===== config.mk =====
export PLATFORM = ihp-sg13g2
export DESIGN_NAME = nonce_search_ctrl
export DESIGN_NICKNAME = d
export VERILOG_FILES = /design/src/rtl/nonce_ctrl_pkg.sv /design/src/rtl/nonce_search_ctrl_inflight.sv /design/src/rtl/nonce_search_ctrl.sv
export SDC_FILE = /design/constraint.sdc
export NUM_CORES = 1
export LEC_CHECK = 0
export BUFFER_PORTS_ARGS = -buffer_cell sg13g2_buf_2
export CORE_ASPECT_RATIO = 1.5
export CORE_UTILIZATION = 47
export CTS_CLUSTER_SIZE = 7
export DETAILED_ROUTE_END_ITERATION = 10
export PLACE_DENSITY = 0.7
export SETUP_SLACK_MARGIN = 0.4
export SLEW_MARGIN = 10
export SYNTH_ARGS = -nofsm -noshare
export SYNTH_HDL_FRONTEND = slang
export SYNTH_HIERARCHICAL = 1
export SYNTH_SLANG_ARGS = --single-unit

===== constraint.sdc =====
create_clock -name clk -period 4.3 [get_ports clk]
set_input_delay 0.43 -clock clk [delete_from_list [all_inputs] [get_ports clk]]
set_output_delay 0.43 -clock clk [all_outputs]
set_load 0.1 [all_outputs]

===== src/rtl/nonce_ctrl_pkg.sv =====
//------------------------------------------------------------------------------
// nonce_ctrl_pkg -- shared state/status encodings for the nonce search controller. Rev 1.0
//------------------------------------------------------------------------------
`default_nettype none

package nonce_ctrl_pkg;

  localparam int DEF_PARTITIONBITS = 4;
  localparam int ROUNDBITS         = 32 - DEF_PARTITIONBITS;

  typedef enum logic [1:0] {
    IDLE   = 2'd0,
    RUN    = 2'd1,
    DRAIN  = 2'd2,
    REPORT = 2'd3
  } state_t;

  typedef enum logic [1:0] {
    FOUND     = 2'd0,
    EXHAUSTED = 2'd1,
    ABORTED   = 2'd2
  } status_t;

endpackage

`default_nettype wire


===== src/rtl/nonce_search_ctrl_inflight.sv =====
//------------------------------------------------------------------------------
// inflight_tracker -- counts issued-but-unretired rounds, exposes next-cycle flags. Rev 1.0
//------------------------------------------------------------------------------
`default_nettype none

module inflight_tracker #(
  parameter int MAX_INFLIGHT = 16
) (
  input  logic clk,
  input  logic rst_n,
  input  logic inc,
  input  logic dec,
  output logic full_next,
  output logic empty_next
);

  localparam int                C_CW   = $clog2(MAX_INFLIGHT) + 1;
  localparam logic [C_CW-1:0]   C_FULL = C_CW'(MAX_INFLIGHT);

  logic [C_CW-1:0] r_count;
  logic [C_CW-1:0] w_count_next;
  logic            w_dec_ok;

  // Retires with nothing outstanding (e.g. stale responses after reset) are dropped.
  assign w_dec_ok = dec && (r_count != '0);

  always_comb begin
    w_count_next = r_count;
    if (inc && !w_dec_ok)
      w_count_next = r_count + 1'b1;
    else if (!inc && w_dec_ok)
      w_count_next = r_count - 1'b1;
  end

  always_ff @(posedge clk or negedge rst_n) begin
    if (!rst_n)
      r_count <= '0;
    else
      r_count <= w_count_next;
  end

  assign full_next  = (w_count_next == C_FULL);
  assign empty_next = (w_count_next == '0);

endmodule

`default_nettype wire


===== src/rtl/nonce_search_ctrl.sv =====
//------------------------------------------------------------------------------
// nonce_search_ctrl -- issues rounds for one mining job, drains, reports one result. Rev 1.0
//------------------------------------------------------------------------------
`default_nettype none

module nonce_search_ctrl
  import nonce_ctrl_pkg::*;
#(
  parameter int PARTITIONBITS = 4,
  parameter int MAX_INFLIGHT  = 16,
  parameter int JOBIDBITS     = 8
) (
  input  logic                      clk,
  input  logic                      rst,
  input  logic                      job_valid_i,
  output logic                      job_ready_o,
  input  logic [JOBIDBITS-1:0]      job_id_i,
  input  logic [32-PARTITIONBITS-1:0] job_rounds_i,
  input  logic                      abort_i,
  output logic                      proc_valid_o,
  output logic                      proc_newblock_o,
  input  logic                      dec_valid_i,
  input  logic                      dec_success_i,
  input  logic [31:0]               dec_nonce_i,
  output logic                      res_valid_o,
  input  logic                      res_ready_i,
  output logic [1:0]                res_status_o,
  output logic [31:0]               res_nonce_o,
  output logic [JOBIDBITS-1:0]      res_job_id_o,
  output logic                      busy_o
);

  localparam int C_ROUND_W = 32 - PARTITIONBITS;
  localparam int C_COUNT_W = C_ROUND_W + 1;

  state_t                 r_state;
  status_t                r_status;
  logic [JOBIDBITS-1:0]   r_job_id;
  logic [C_COUNT_W-1:0]   r_limit;
  logic [C_COUNT_W-1:0]   r_issued;
  logic [31:0]            r_nonce;
  logic                   r_found;
  logic                   r_aborted;
  logic                   r_proc_valid;
  logic                   r_newblock;
  logic                   r_res_valid;
  logic                   r_job_ready;
  logic                   r_busy;

  logic                   w_issue;
  logic                   w_hit;
  logic                   w_full_next;
  logic                   w_empty_next;
  logic [C_COUNT_W-1:0]   w_issued_next;
  status_t                w_status;

  assign w_issue       = r_proc_valid;
  assign w_hit         = dec_valid_i && dec_success_i;
  assign w_issued_next = r_issued + {{(C_COUNT_W-1){1'b0}}, w_issue};

  inflight_tracker #(
    .MAX_INFLIGHT (MAX_INFLIGHT)
  ) u_inflight (
    .clk        (clk),
    .rst_n      (rst),
    .inc        (w_issue),
    .dec        (dec_valid_i),
    .full_next  (w_full_next),
    .empty_next (w_empty_next)
  );

  // Status as it will stand once this cycle's hit/abort are folded in.
  always_comb begin
    w_status = EXHAUSTED;
    if (r_found || w_hit)
      w_status = FOUND;
    else if (r_aborted || abort_i)
      w_status = ABORTED;
  end

  always_ff @(posedge clk or negedge rst) begin
    if (!rst) begin
      r_state      <= IDLE;
      r_status     <= FOUND;
      r_job_id     <= '0;
      r_limit      <= '0;
      r_issued     <= '0;
      r_nonce      <= '0;
      r_found      <= 1'b0;
      r_aborted    <= 1'b0;
      r_proc_valid <= 1'b0;
      r_newblock   <= 1'b0;
      r_res_valid  <= 1'b0;
      r_job_ready  <= 1'b1;
      r_busy       <= 1'b0;
    end else begin
      r_proc_valid <= 1'b0;
      r_newblock   <= 1'b0;
      r_issued     <= w_issued_next;
      case (r_state)
        IDLE: begin
          if (job_valid_i) begin
            r_job_id     <= job_id_i;
            r_limit      <= (job_rounds_i == '0) ? {1'b1, {C_ROUND_W{1'b0}}}
                                                 : {1'b0, job_rounds_i};
            r_issued     <= '0;
            r_nonce      <= '0;
            r_found      <= 1'b0;
            r_aborted    <= 1'b0;
            r_proc_valid <= 1'b1;
            r_newblock   <= 1'b1;
            r_job_ready  <= 1'b0;
            r_busy       <= 1'b1;
            r_state      <= RUN;
          end
        end
        RUN: begin
          if (abort_i)
            r_aborted <= 1'b1;
          if (w_hit) begin
            r_found <= 1'b1;
            r_nonce <= dec_nonce_i;
            r_state <= DRAIN;
          end else if (abort_i) begin
            r_state <= DRAIN;
          end else if (w_issue && (w_issued_next == r_limit)) begin
            r_state <= DRAIN;
          end else begin
            r_proc_valid <= !w_full_next;
          end
        end
        DRAIN: begin
          if (abort_i)
            r_aborted <= 1'b1;
          if (w_hit && !r_found) begin
            r_found <= 1'b1;
            r_nonce <= dec_nonce_i;
          end
          if (w_empty_next) begin
            r_status    <= w_status;
            r_res_valid <= 1'b1;
            r_state     <= REPORT;
          end
        end
        REPORT: begin
          if (res_ready_i) begin
            r_res_valid <= 1'b0;
            r_job_ready <= 1'b1;
            r_busy      <= 1'b0;
            r_state     <= IDLE;
          end
        end
        default: r_state <= IDLE;
      endcase
    end
  end

  assign job_ready_o     = r_job_ready;
  assign proc_valid_o    = r_proc_valid;
  assign proc_newblock_o = r_newblock;
  assign res_valid_o     = r_res_valid;
  assign res_status_o    = r_status;
  assign res_nonce_o     = r_nonce;
  assign res_job_id_o    = r_job_id;
  assign busy_o          = r_busy;

endmodule

`default_nettype wire


# ---- After elaboration in Yosys (flattened, before gate mapping)
# Cells that the tools add are included.
dict set report op_classes {
  n_addsub 3
  eq_ne 12
  muxes 37
  n_reduce_logical 28
}
# operator n
set op_table {}
lappend op_table {{$mux 32} 3}
lappend op_table {{$pmux 32 s3} 1}
lappend op_table {{$mux 29} 3}
lappend op_table {{$add 29x1->29} 1}
lappend op_table {{$eq 29x29->1} 1}
lappend op_table {{$logic_not 28->1} 1}
lappend op_table {{$mux 2} 8}
lappend op_table {{$mux 1} 13}
lappend op_table {{$mux 5} 2}
lappend op_table {{$pmux 1 s2} 5}
lappend op_table {{$reduce_and 3->1} 3}
lappend op_table {{$ne 2x2->1 const B} 4}
lappend op_table {{$pmux 2 s4} 1}
lappend op_table {{$reduce_and 4->1} 2}
lappend op_table {{$logic_and 1x1->1} 6}
lappend op_table {{$reduce_bool 2->1} 3}
lappend op_table {{$add 5x1->5 const B} 1}
lappend op_table {{$eq 5x5->1 const B} 1}
lappend op_table {{$logic_not 5->1} 1}
lappend op_table {{$reduce_bool 5->1} 1}
lappend op_table {{$sub 5x1->5 const B} 1}
lappend op_table {{$eq 2x2->1 const B} 2}
lappend op_table {{$logic_not 1->1} 4}
lappend op_table {{$ne 2x1->1 const B} 2}
lappend op_table {{other kinds (8)} 10}
dict set report word_totals {
  ff_bits 114
  elab_cells 94
}

# ---- Depth between registers and ports, before layout
# Gate-level depths: netlist (run 1).
dict set report logic_depth {
  ltp_word 11
  mapped_depth 10
}

# ---- Hierarchy
# Netlist (run 1), hierarchy kept.
# module instances cells_each area_per_inst_um2 seq_area_each_um2
set modules_own_cells {}
lappend modules_own_cells {nonce_search_ctrl 1 593 10482.4 5339.8}
lappend modules_own_cells {inflight_tracker 1 49 700.4 244.9}

# ---- Least setup slack after synthesis (run 1)
# OpenSTA, ideal clock, no wires.
dict set report synth_path {
  path_kind {register to register}
  start {reg r_proc_valid (netlist: proc_valid_o)}
  end {reg r_state[1]}
  arrival_time_ns 1.890
  path_slack_ns 2.271
  stages_incl_launch_ff 10
  path_buffers 2
  synth_period_minus_slack_ns 2.029
  path_cell_list {dfrbpq_1 -> buf_8 -> and4_1 -> buf_8 -> nand4_1 -> nor4_1 -> mux2_1 -> and4_1 -> nand4_1 -> a221oi_1}
}
dict set report synth_between {
  elab_chain_len 7
}
# item line
set synth_lines {}
lappend synth_lines {{start, declared} nonce_search_ctrl.sv:44} ;# logic r_proc_valid;
lappend synth_lines {{start signal, assigned} nonce_search_ctrl.sv:129} ;# r_proc_valid <= !w_full_next;
lappend synth_lines {{parallel branches: the longest is 6 deep, another holds $add 29x1->29} n/a}
lappend synth_lines {{$reduce_and 4->1 (no line) (*)} n/a}
lappend synth_lines {{end signal, assigned} nonce_search_ctrl.sv:83} ;# r_state <= IDLE;
lappend synth_lines {{end signal, assigned} nonce_search_ctrl.sv:114} ;# r_state <= RUN;
lappend synth_lines {{end signal, assigned} nonce_search_ctrl.sv:123} ;# r_state <= DRAIN;
lappend synth_lines {{end, declared} nonce_search_ctrl.sv:36} ;# state_t r_state;
# Mark *: on every way between the ends.
# A chain may end at the register's enable or synchronous reset.

# ---- Final worst setup path (run 1)
# Same ends and word-level chain as after synthesis.

==> metrics.md, run 1 <==
| Metric | Value |
|---|---|
| Status | complete, but fails checks |
| Failing checks | fanout limit |
| WP buf/inv | 1 |
| IO Count | 122 |
| HPWL after detailed placement | 18200 um |
| Worst hold path class | in2reg |
| Place WS | 2.10 ns |
| Resize count post-CTS | 0 |
| Row Count | 49 |
| Initial Util | 0.482 |
| Worst path cell trace | buf_1 -> nand4_1 -> nor4_1 -> a21o_1 -> nand4_1 -> nor4_1 -> nand4_1 -> a221oi_1 |
| Final worst setup slack | between 2 and 2.5 ns |
| Post-synthesis mux area share | 0.0681 |
| Hold_sp | job_rounds_i[10] |
| Taps Inserted | 0 |
| Worst path top cell family by delay | simple AND/OR/NAND/NOR gates |
| Seq/Total Area, Yosys | 0.499 |
| Main combinational cell family by area after synthesis | simple AND/OR/NAND/NOR gates |
| Critical Path Fanout Max | 6 |
| Clock transition at path regs | ~0.020 ns |
| Main synth FF type | dfrbpq_1 |
| Hold_buf cts | 0 |
| Residual DRC | 0 |
| Initial antenna violation count | 0 |
| Critical path's most frequent cell | nand4_1 |
| Hold Crit Endpoint | r_limit[10] |
| Register bit total from synthesis | 114 |
| Max Slew Vio Count | 0 |
| Htree depth | 5 |
| Die H | 224 um |
| CP max-delay cell | nor4_1 |
| Xor-xnor portion of the synthesized cell area | 0.0584 |
| Final hold vios | 0 |
| Fin cells | 826 |
| FILL cells | about 1200 |
| Tcrit/Tclk final | 0.528 |
| Synth Net Count | about 720 |
| Worst flop-to-flop path endpoint | r_state[1] |
| TritonCTS clock tree | done |
| Antenna cells | 0 |
| Buffers on Ports | 121 |
| RSZ-0062 raised after global routing | false |
| Top cells by count, synth | dfrbpq_1 (114), nor2_1 (51), inv_1 (47), mux2_1 (42), a22oi_1 (33) |
| Clk_skew | between 0.015 and 0.02 ns |
| Die area | 36000 um^2 |
| Post-CTS Setup Bufs | 0 |
| CP max stage delay | 0.49 ns |
| Worst R2R Start | proc_valid_o |
| Fin nets | around 890 |
| Synth area leaders | dfrbpq_1 (50%), mux2_1 (6.8%), nor2_1 (3.3%) |
| WL final | 23400 um |
| Worst hold stages | 3 |
| Worst IR drop on VDD | 5300 uV |
| Most frequent cell after synthesis | dfrbpq_1 |
| Total global-route track usage | 0.0872 |
| Compound-Gate Fraction of Synth Area | 0.0920 |
| Post-synthesis simple-gate area fraction | 0.208 |
| Area Overhead vs Synth | 22.1% |
| Worst r2r path cells | 8 |
| DIE WIDTH | approximately 160 um |
| Area share of the largest cell type after synthesis | 0.499 |
| Clock latency on the worst-skew pair | 0.37 ns |
| Power density over the cells | about 380 nW/um^2 |
| Largest net degree at the start of global routing | 17 |
| Share of cells above drive strength 1 | 0.215 |
| Max_cap viols | 0 |
| Wire length per cell | 28.3 um |
| Final GP Congestion | 0.538 |
| Worst path required time | 4.51 ns |
| Post-Synthesis Cell Area | 11200 um^2 |
| Vias per inst | 6.47 |
| Root Buffer | buf_8 |
| Area leader, netlist | dfrbpq_1 |
| GRT Residual Overflow | 0 |
| F_max | 441 MHz |
| Critical Path Start Type | flop |
| Reg2reg setup slack | between 2 and 2.5 ns |
| Core area | 23200 um^2 |
| Dpl cell area | 12100 um^2 |
| Post-Syn Instances | 642 |
| Arrival time of the worst setup path | 2.48 ns |
| Post-synth cell types | 33 |
| Drt initial violations | roughly 370 |
| Final TNS setup | 0 ns |
| Max-fanout violation count | 1 |
| CTS sink count | 114 |
| Longest Clk Path Bufs | 3 |
| CTS Buf Count | 49 |
| Vias | 5342 |
| Post-DRT Antenna Nets | 0 |
| Drt pass-1 iters | 5 |
| Vias in the first global route | 5366 |
| Period minus WS final | 2.27 ns |
| Worst Max-Slew Pin Slew | between 0.5 and 0.6 ns |
| Kind of critical path | reg2reg |
| First-pass GRT wire length | 36300 um |
| Synth warn | 4 |
| Worst Hold Slack | 0.229 ns |
| Max_slew headroom | 0.777 |
| Setup-failing EPs final | 0 |
| Levels on crit path | 8 |
| Leakage | 698 nW |
| Final instance area | between 10000 and 15000 um^2 |
| Placed cell count | 763 |
| Mean post-synth cell area | between 15 and 20 um^2 |
| Crit. End Element | flop |
[layout make-up]
cell class / count / area [um^2] / area share
sequential: 114 / 5580 / 0.409
multi-input combinational: 430 / 4770 / 0.349
clock buffer: 49 / 1500 / 0.110
timing repair buffer: 172 / 1470 / 0.107
inverter: 47 / 256 / 0.0187
clock inverter: 14 / 76.2 / 0.00558
[per-layer routing]
layer / wire (um) / GRT usage / vias to the layer above
Metal5: 1 / 0 / -
Metal4: 1580 / 0.0106 / 2
Metal2: 12100 / 0.225 / 2435
Metal3: 9670 / 0.125 / 210
Metal1: - / - / 2695
[cell usage in the layout (no fill, tap or decap), types with 4 or more instances in the layout]
cell | synthesis | routed
inv_1 | 47 | 61
a21o_1 | 7 | 7
xnor2_1 | 23 | 23
or4_1 | 6 | 6
nor4_1 | 20 | 20
nand3_1 | 24 | 24
buf_2 | 13 | 121
buf_8 | 7 | 33
nor2b_1 | 14 | 14
nand2b_1 | 21 | 21
dfrbpq_1 | 114 | 114
nand2_1 | 30 | 30
a22oi_1 | 33 | 33
nor2_1 | 51 | 51
nor4_2 | 4 | 4
nor3_1 | 9 | 9
and4_1 | 9 | 9
buf_1 | 22 | 51
and2_1 | 12 | 12
nand4_1 | 27 | 27
nand3b_1 | 6 | 6
xor2_1 | 22 | 22
mux2_1 | 42 | 42
a21oi_1 | 24 | 24
a221oi_1 | 7 | 7
o21ai_1 | 29 | 29
buf_16 | 0 | 16
[power by group]
group / internal, mW / switching (mW)
Sequential: 1.94 / 0.181
Combinational: 0.484 / 1.04
Clock: 1.11 / 0.433
Total: 3.53 / 1.65
[sequential cells by signal, indices dropped and copies added (netlist names), 2 cells and up]
register	cells
res_nonce_o	32
r_issued	29
r_limit	29
res_job_id_o	8
u_inflight/r_count	5
r_state	2
res_status_o	2
[cells by family after synthesis]
kind of cell | Yosys count
XOR/XNOR | 45
buffers and inverters | 98
AND/OR/NAND/NOR | 243
flip-flops | 114
AO/OA/AOI/OAI | 100
multiplexers | 42
[stage by stage]
stage	utilization	total power, mW
finish	0.589	5.19
global route	0.589	5.40
CTS	0.589	5.21
detailed placement	0.521	3.65
global placement	0.521	3.62
floorplan	-	3.31
[worst max-delay path by stage]
stage | startpoint | to | slack, ns
6_report | proc_valid_o | r_state[1] | 2.03
4_1_cts | proc_valid_o | r_state[1] | 2.09
5_1_grt | proc_valid_o | r_state[1] | 1.86
3_5_place_dp | proc_valid_o | r_state[1] | 2.10
3_3_place_gp | proc_valid_o | r_state[1] | 2.18
2_1_floorplan | proc_valid_o | r_state[1] | 2.27
[worst reg2reg max path, stage delays in order (launching register included)]
cell and delay, ns:
dfrbpq_1 0.21, buf_1 0.15, nand4_1 0.39, nor4_1 0.49, a21o_1 0.22, nand4_1 0.11, nor4_1 0.21, nand4_1 0.17
a221oi_1 0.18
No activity file was read; power rests on OpenSTA's default activity.
==> run 2: changes to the inputs <==
--- a/config.mk
+++ b/config.mk
@@ -5,12 +5,13 @@
 export SDC_FILE = /design/constraint.sdc
 export NUM_CORES = 1
 export LEC_CHECK = 0
+export ABC_AREA = 1
 export BUFFER_PORTS_ARGS = -buffer_cell sg13g2_buf_2
 export CORE_ASPECT_RATIO = 1.5
 export CORE_UTILIZATION = 47
 export CTS_CLUSTER_SIZE = 7
 export DETAILED_ROUTE_END_ITERATION = 10
-export PLACE_DENSITY = 0.7
+export PLACE_DENSITY = 0.71
 export SETUP_SLACK_MARGIN = 0.4
 export SLEW_MARGIN = 10
 export SYNTH_ARGS = -nofsm -noshare
==> constraint.sdc (replaced) <==
create_clock -name clk -period 2.15 [get_ports clk]
set_input_delay 0.215 -clock clk [delete_from_list [all_inputs] [get_ports clk]]
set_output_delay 0.215 -clock clk [all_outputs]
set_load 0.1 [all_outputs]
==> run 2 against run 1 <==
The run ends with fanout limit, setup timing unresolved. Via count shrank 11%. Clock-buffer cell count stayed put. Largest cell class unchanged. Synthesized cell count is 5.8% lower. Core utilization is 6.1 points higher. Maximum frequency fell by 0.94%. Area after synthesis fell by 11%. Critical endpoint is now proc_valid_o. Largest power group unchanged. Combinational power grew 91%. Design area fell by 2.4%.
==> metrics.md, run 2 <==
| Metric | Value |
|---|---|
| Status | complete, but fails checks |
| Failing checks | fanout limit, setup timing |
| Drt initial violations | 333 (-9.0%) |
| DIE WIDTH | 154 um (-4.5%) |
| Main synth FF type | dfrbpq_1 |
| Final hold vios | 0 (unchanged) |
| Antenna cells | 0 (unchanged) |
| Placed cell count | 776 (+1.7%) |
| Arrival time of the worst setup path | 2.52 ns (+0.04 ns) |
| Place WS | -0.114 ns (-2.21 ns) |
| TritonCTS clock tree | done |
| Worst hold stages | 3 (unchanged) |
| Vias in the first global route | 4872 (-9.2%) |
| Max_slew headroom | 0.841 (+0.0644) |
| Post-DRT Antenna Nets | 0 (unchanged) |
| Crit. End Element | flop |
| GRT Residual Overflow | 0 (unchanged) |
| Worst path top cell family by delay | simple AND/OR/NAND/NOR gates |
| Reg2reg setup slack | -0.14 ns (-2.17 ns) |
| Kind of critical path | reg2reg |
| WL Metal4 | 609 um (-61%) |
| Most frequent cell after synthesis | nand2_1 |
| Period minus WS final | 2.29 ns (+0.0216 ns) |
| Worst r2r path cells | 19 (+11) |
| Metal3 wire len | 7950 um (-18%) |
| Worst path cell trace | nand2_2 -> nor3_2 -> nand4_1 -> nor3_2 -> nand4_1 -> nor3_2 -> nand4_1 -> nor3_2 -> nand3_1 -> buf_4 -> buf_1 -> nand3_1 -> nand2_2 -> nand2_2 -> nor2_2 -> nand3_1 -> nand2_2 -> buf_1 -> o21ai_1 |
| Worst Max-Slew Pin Slew | 0.399 ns (-0.161 ns) |
| Leakage | 555 nW (-20%) |
| HPWL after detailed placement | 15700 um (-14%) |
| Seq/Total Area, Yosys | 0.562 (+0.0627) |
| Overall Power | 10.2 mW (+96%) |
| Htree depth | 5 (unchanged) |
| Area leader, netlist | dfrbpq_1 |
| Length of routed wiring on Metal2 | 11900 um (-1.6%) |
| Area share of the largest cell type after synthesis | 0.562 (+0.0627) |
| IO Count | 122 (unchanged) |
| CP max stage delay | 0.20 ns (-0.29 ns) |
| First-pass GRT wire length | 31800 um (-12%) |
| CP max-delay cell | dfrbpq_2 |
| Hold Crit Endpoint | res_nonce_o[6] |
| Worst hold path class | in2reg |
| Post-synth cell types | 24 (-27%) |
| Clk_skew | 0.0123 ns (-0.00699 ns) |
| RSZ-0062 raised after global routing | true |
| Die H | 213 um (-4.8%) |
| Worst flop-to-flop path endpoint | proc_valid_o |
| CTS Buf Count | 49 (unchanged) |
| Longest Clk Path Bufs | 3 (unchanged) |
| Residual DRC | 0 (unchanged) |
| Commonest non-fill, non-tap cells in the layout | buf_2 (132), dfrbpq_1 (111), nand2_1 (108), inv_1 (95), buf_1 (67) |
| Synth warn | 4 (unchanged) |
| Hold_sp | dec_nonce_i[6] |
| Total global-route track usage | 0.0847 (-0.00241) |
| WP buf/inv | 3 (+2) |
| Power density over the cells | 761 nW/um^2 (+100%) |
| Final worst setup slack | -0.140 ns (-2.17 ns) |
| Synth area leaders | dfrbpq_1 (56%), nand2_1 (9.0%), mux2_1 (5.3%) |
| Setup-failing EPs final | 3 (+3) |
| Core area | 20500 um^2 (-12%) |
| CTS sink count | 114 (unchanged) |
| Worst path required time | 2.38 ns (-2.13 ns) |
| Fin nets | 923 (+3.8%) |
| Initial Util | 0.484 (+0.00194) |
| Share of cells above drive strength 1 | 0.276 (+0.0601) |
| Fin cells | 860 (+4.1%) |
| Critical Path Fanout Max | 4 (-2) |
| Largest net degree at the start of global routing | 17 (unchanged) |
| F_max | 437 MHz (-0.94%) |
| Drt pass-1 iters | 4 (-1) |
| Row Count | 46 (-6.1%) |
| Post-Syn Instances | 605 (-5.8%) |
| Max Slew Vio Count | 0 (unchanged) |
| Worst R2R Start | proc_valid_o |
| Vias per inst | 5.55 (-14%) |
| Root Buffer | buf_8 |
| Largest register FFs | 32 (unchanged) |
| Taps Inserted | 0 (unchanged) |
| Max_cap viols | 0 (unchanged) |
| Synth Net Count | 680 (-5.2%) |
| Most common cell after layout, fill and taps aside | buf_2 |
| Tcrit/Tclk final | 1.07 (+0.538) |
| WL final | 20500 um (-12%) |
| Mean post-synth cell area | 16.4 um^2 (-5.7%) |
| Levels on crit path | 19 (+11) |
| Final TNS setup | -0.354 ns (-0.354 ns) |
| Final GP Congestion | 0.574 (+6.8%) |
| Post-Synthesis Cell Area | 9940 um^2 (-11%) |
| Max-fanout violation count | 1 (unchanged) |
| Initial antenna violation count | 0 (unchanged) |
| Buffers on Ports | 121 (unchanged) |
| Register bit total from synthesis | 114 (unchanged) |
| Vias | 4774 (-11%) |
| Clock latency on the worst-skew pair | 0.36 ns (about the same) |
| Area Overhead vs Synth | 34.2% |
| Clock transition at path regs | 0.02 ns (about the same) |
| Die area | 32800 um^2 (-9.1%) |
| Top cells by count, synth | nand2_1 (123), dfrbpq_1 (114), inv_1 (84), nor2_1 (56), o21ai_1 (44) |
| Critical Path Start Type | flop |
| Wire length per cell | 23.8 um (-16%) |
| Worst IR drop on VDD | 8810 uV (+66%) |
## run 2: cell types whose count changed after synthesis, moves of 12 or more
cell	before	now
nor2b_1	14	2
a22oi_1	33	1
nand4_1	27	13
inv_1	47	84
nand2_2	0	12
a21oi_1	24	9
nor4_1	20	6
o21ai_1	29	44
mux2_1	42	29
nand2_1	30	123
buf_2	13	1
## run 2: area by class of cell
| class | instances | area (um^2) |
|---|---|---|
| Fill cell | 1000 | 7200 |
| Clock buffer | 49 | 1500 |
| Inverter | 85 | 474 |
| Multi-Input combinational cell | 390 | 3860 |
| Timing Repair Buffer | 208 | 1830 |
| Clock inverter | 14 | 76.2 |
| Sequential cell | 114 | 5590 |
## run 2: power breakdown
group / internal, mW / switching [mW] / total [mW]
combinational: 0.835 / 2.07 / 2.91
sequential: 3.90 / 0.289 / 4.19
clock: 2.22 / 0.837 / 3.06
total: 6.95 / 3.20 / 10.2
## run 2: through the flow
| step | util | hold slack (ns) | cell area (um^2) |
|---|---|---|---|
| 2_1_floorplan | - | 0.280 | 9950 |
| 3_3_place_gp | 0.556 | 0.277 | 11400 |
| 3_5_place_dp | 0.556 | 0.281 | 11400 |
| 4_1_cts | 0.638 | 0.00597 | 13100 |
| 5_1_grt | 0.649 | 0.00179 | 13300 |
| 6_report | 0.649 | 0.0239 | 13300 |
## run 2: cells by family after synthesis
kind of cell           after synthesis  share of synthesized area
AND/OR/NAND/NOR                    277                      0.233
flip-flops                         114                      0.562
buffers and inverters              101                     0.0586
AO/OA/AOI/OAI                       54                     0.0495
XOR/XNOR                            30                     0.0438
multiplexers                        29                     0.0530
## run 2: tightest hold or removal path: stages
cell	delay, ns
buf_2	0.06
inv_1	0.03
o21ai_1	0.05
## run 2: how the worst max path moves through the flow
stage / start / endpoint / slack, ns
after floorplan: proc_valid_o / r_state[0] / -0.11
after global placement: r_issued[2] / r_state[0] / 0.009
after detailed placement: r_issued[2] / r_state[0] / -0.11
after CTS: proc_valid_o / r_state[0] / -0.05
after global routing: proc_valid_o / r_state[0] / -0.35
final: proc_valid_o / proc_valid_o / -0.14
## run 2: per-layer routing
layer / track usage / part of all wire
Metal2: 0.233 / 0.58
Metal5: 0 / 0
Metal3: 0.119 / 0.39
Metal4: 0.000977 / 0.030
## run 2: timing repair
action                                  in CTS  in global routing
hold buffers                                 0                  8
pin swaps                                   15                  8
endpoints found under the setup margin       6                 15
setup buffers                                7                  6
endpoints found under the hold margin        0                  8
gates resized for setup                     16                 16
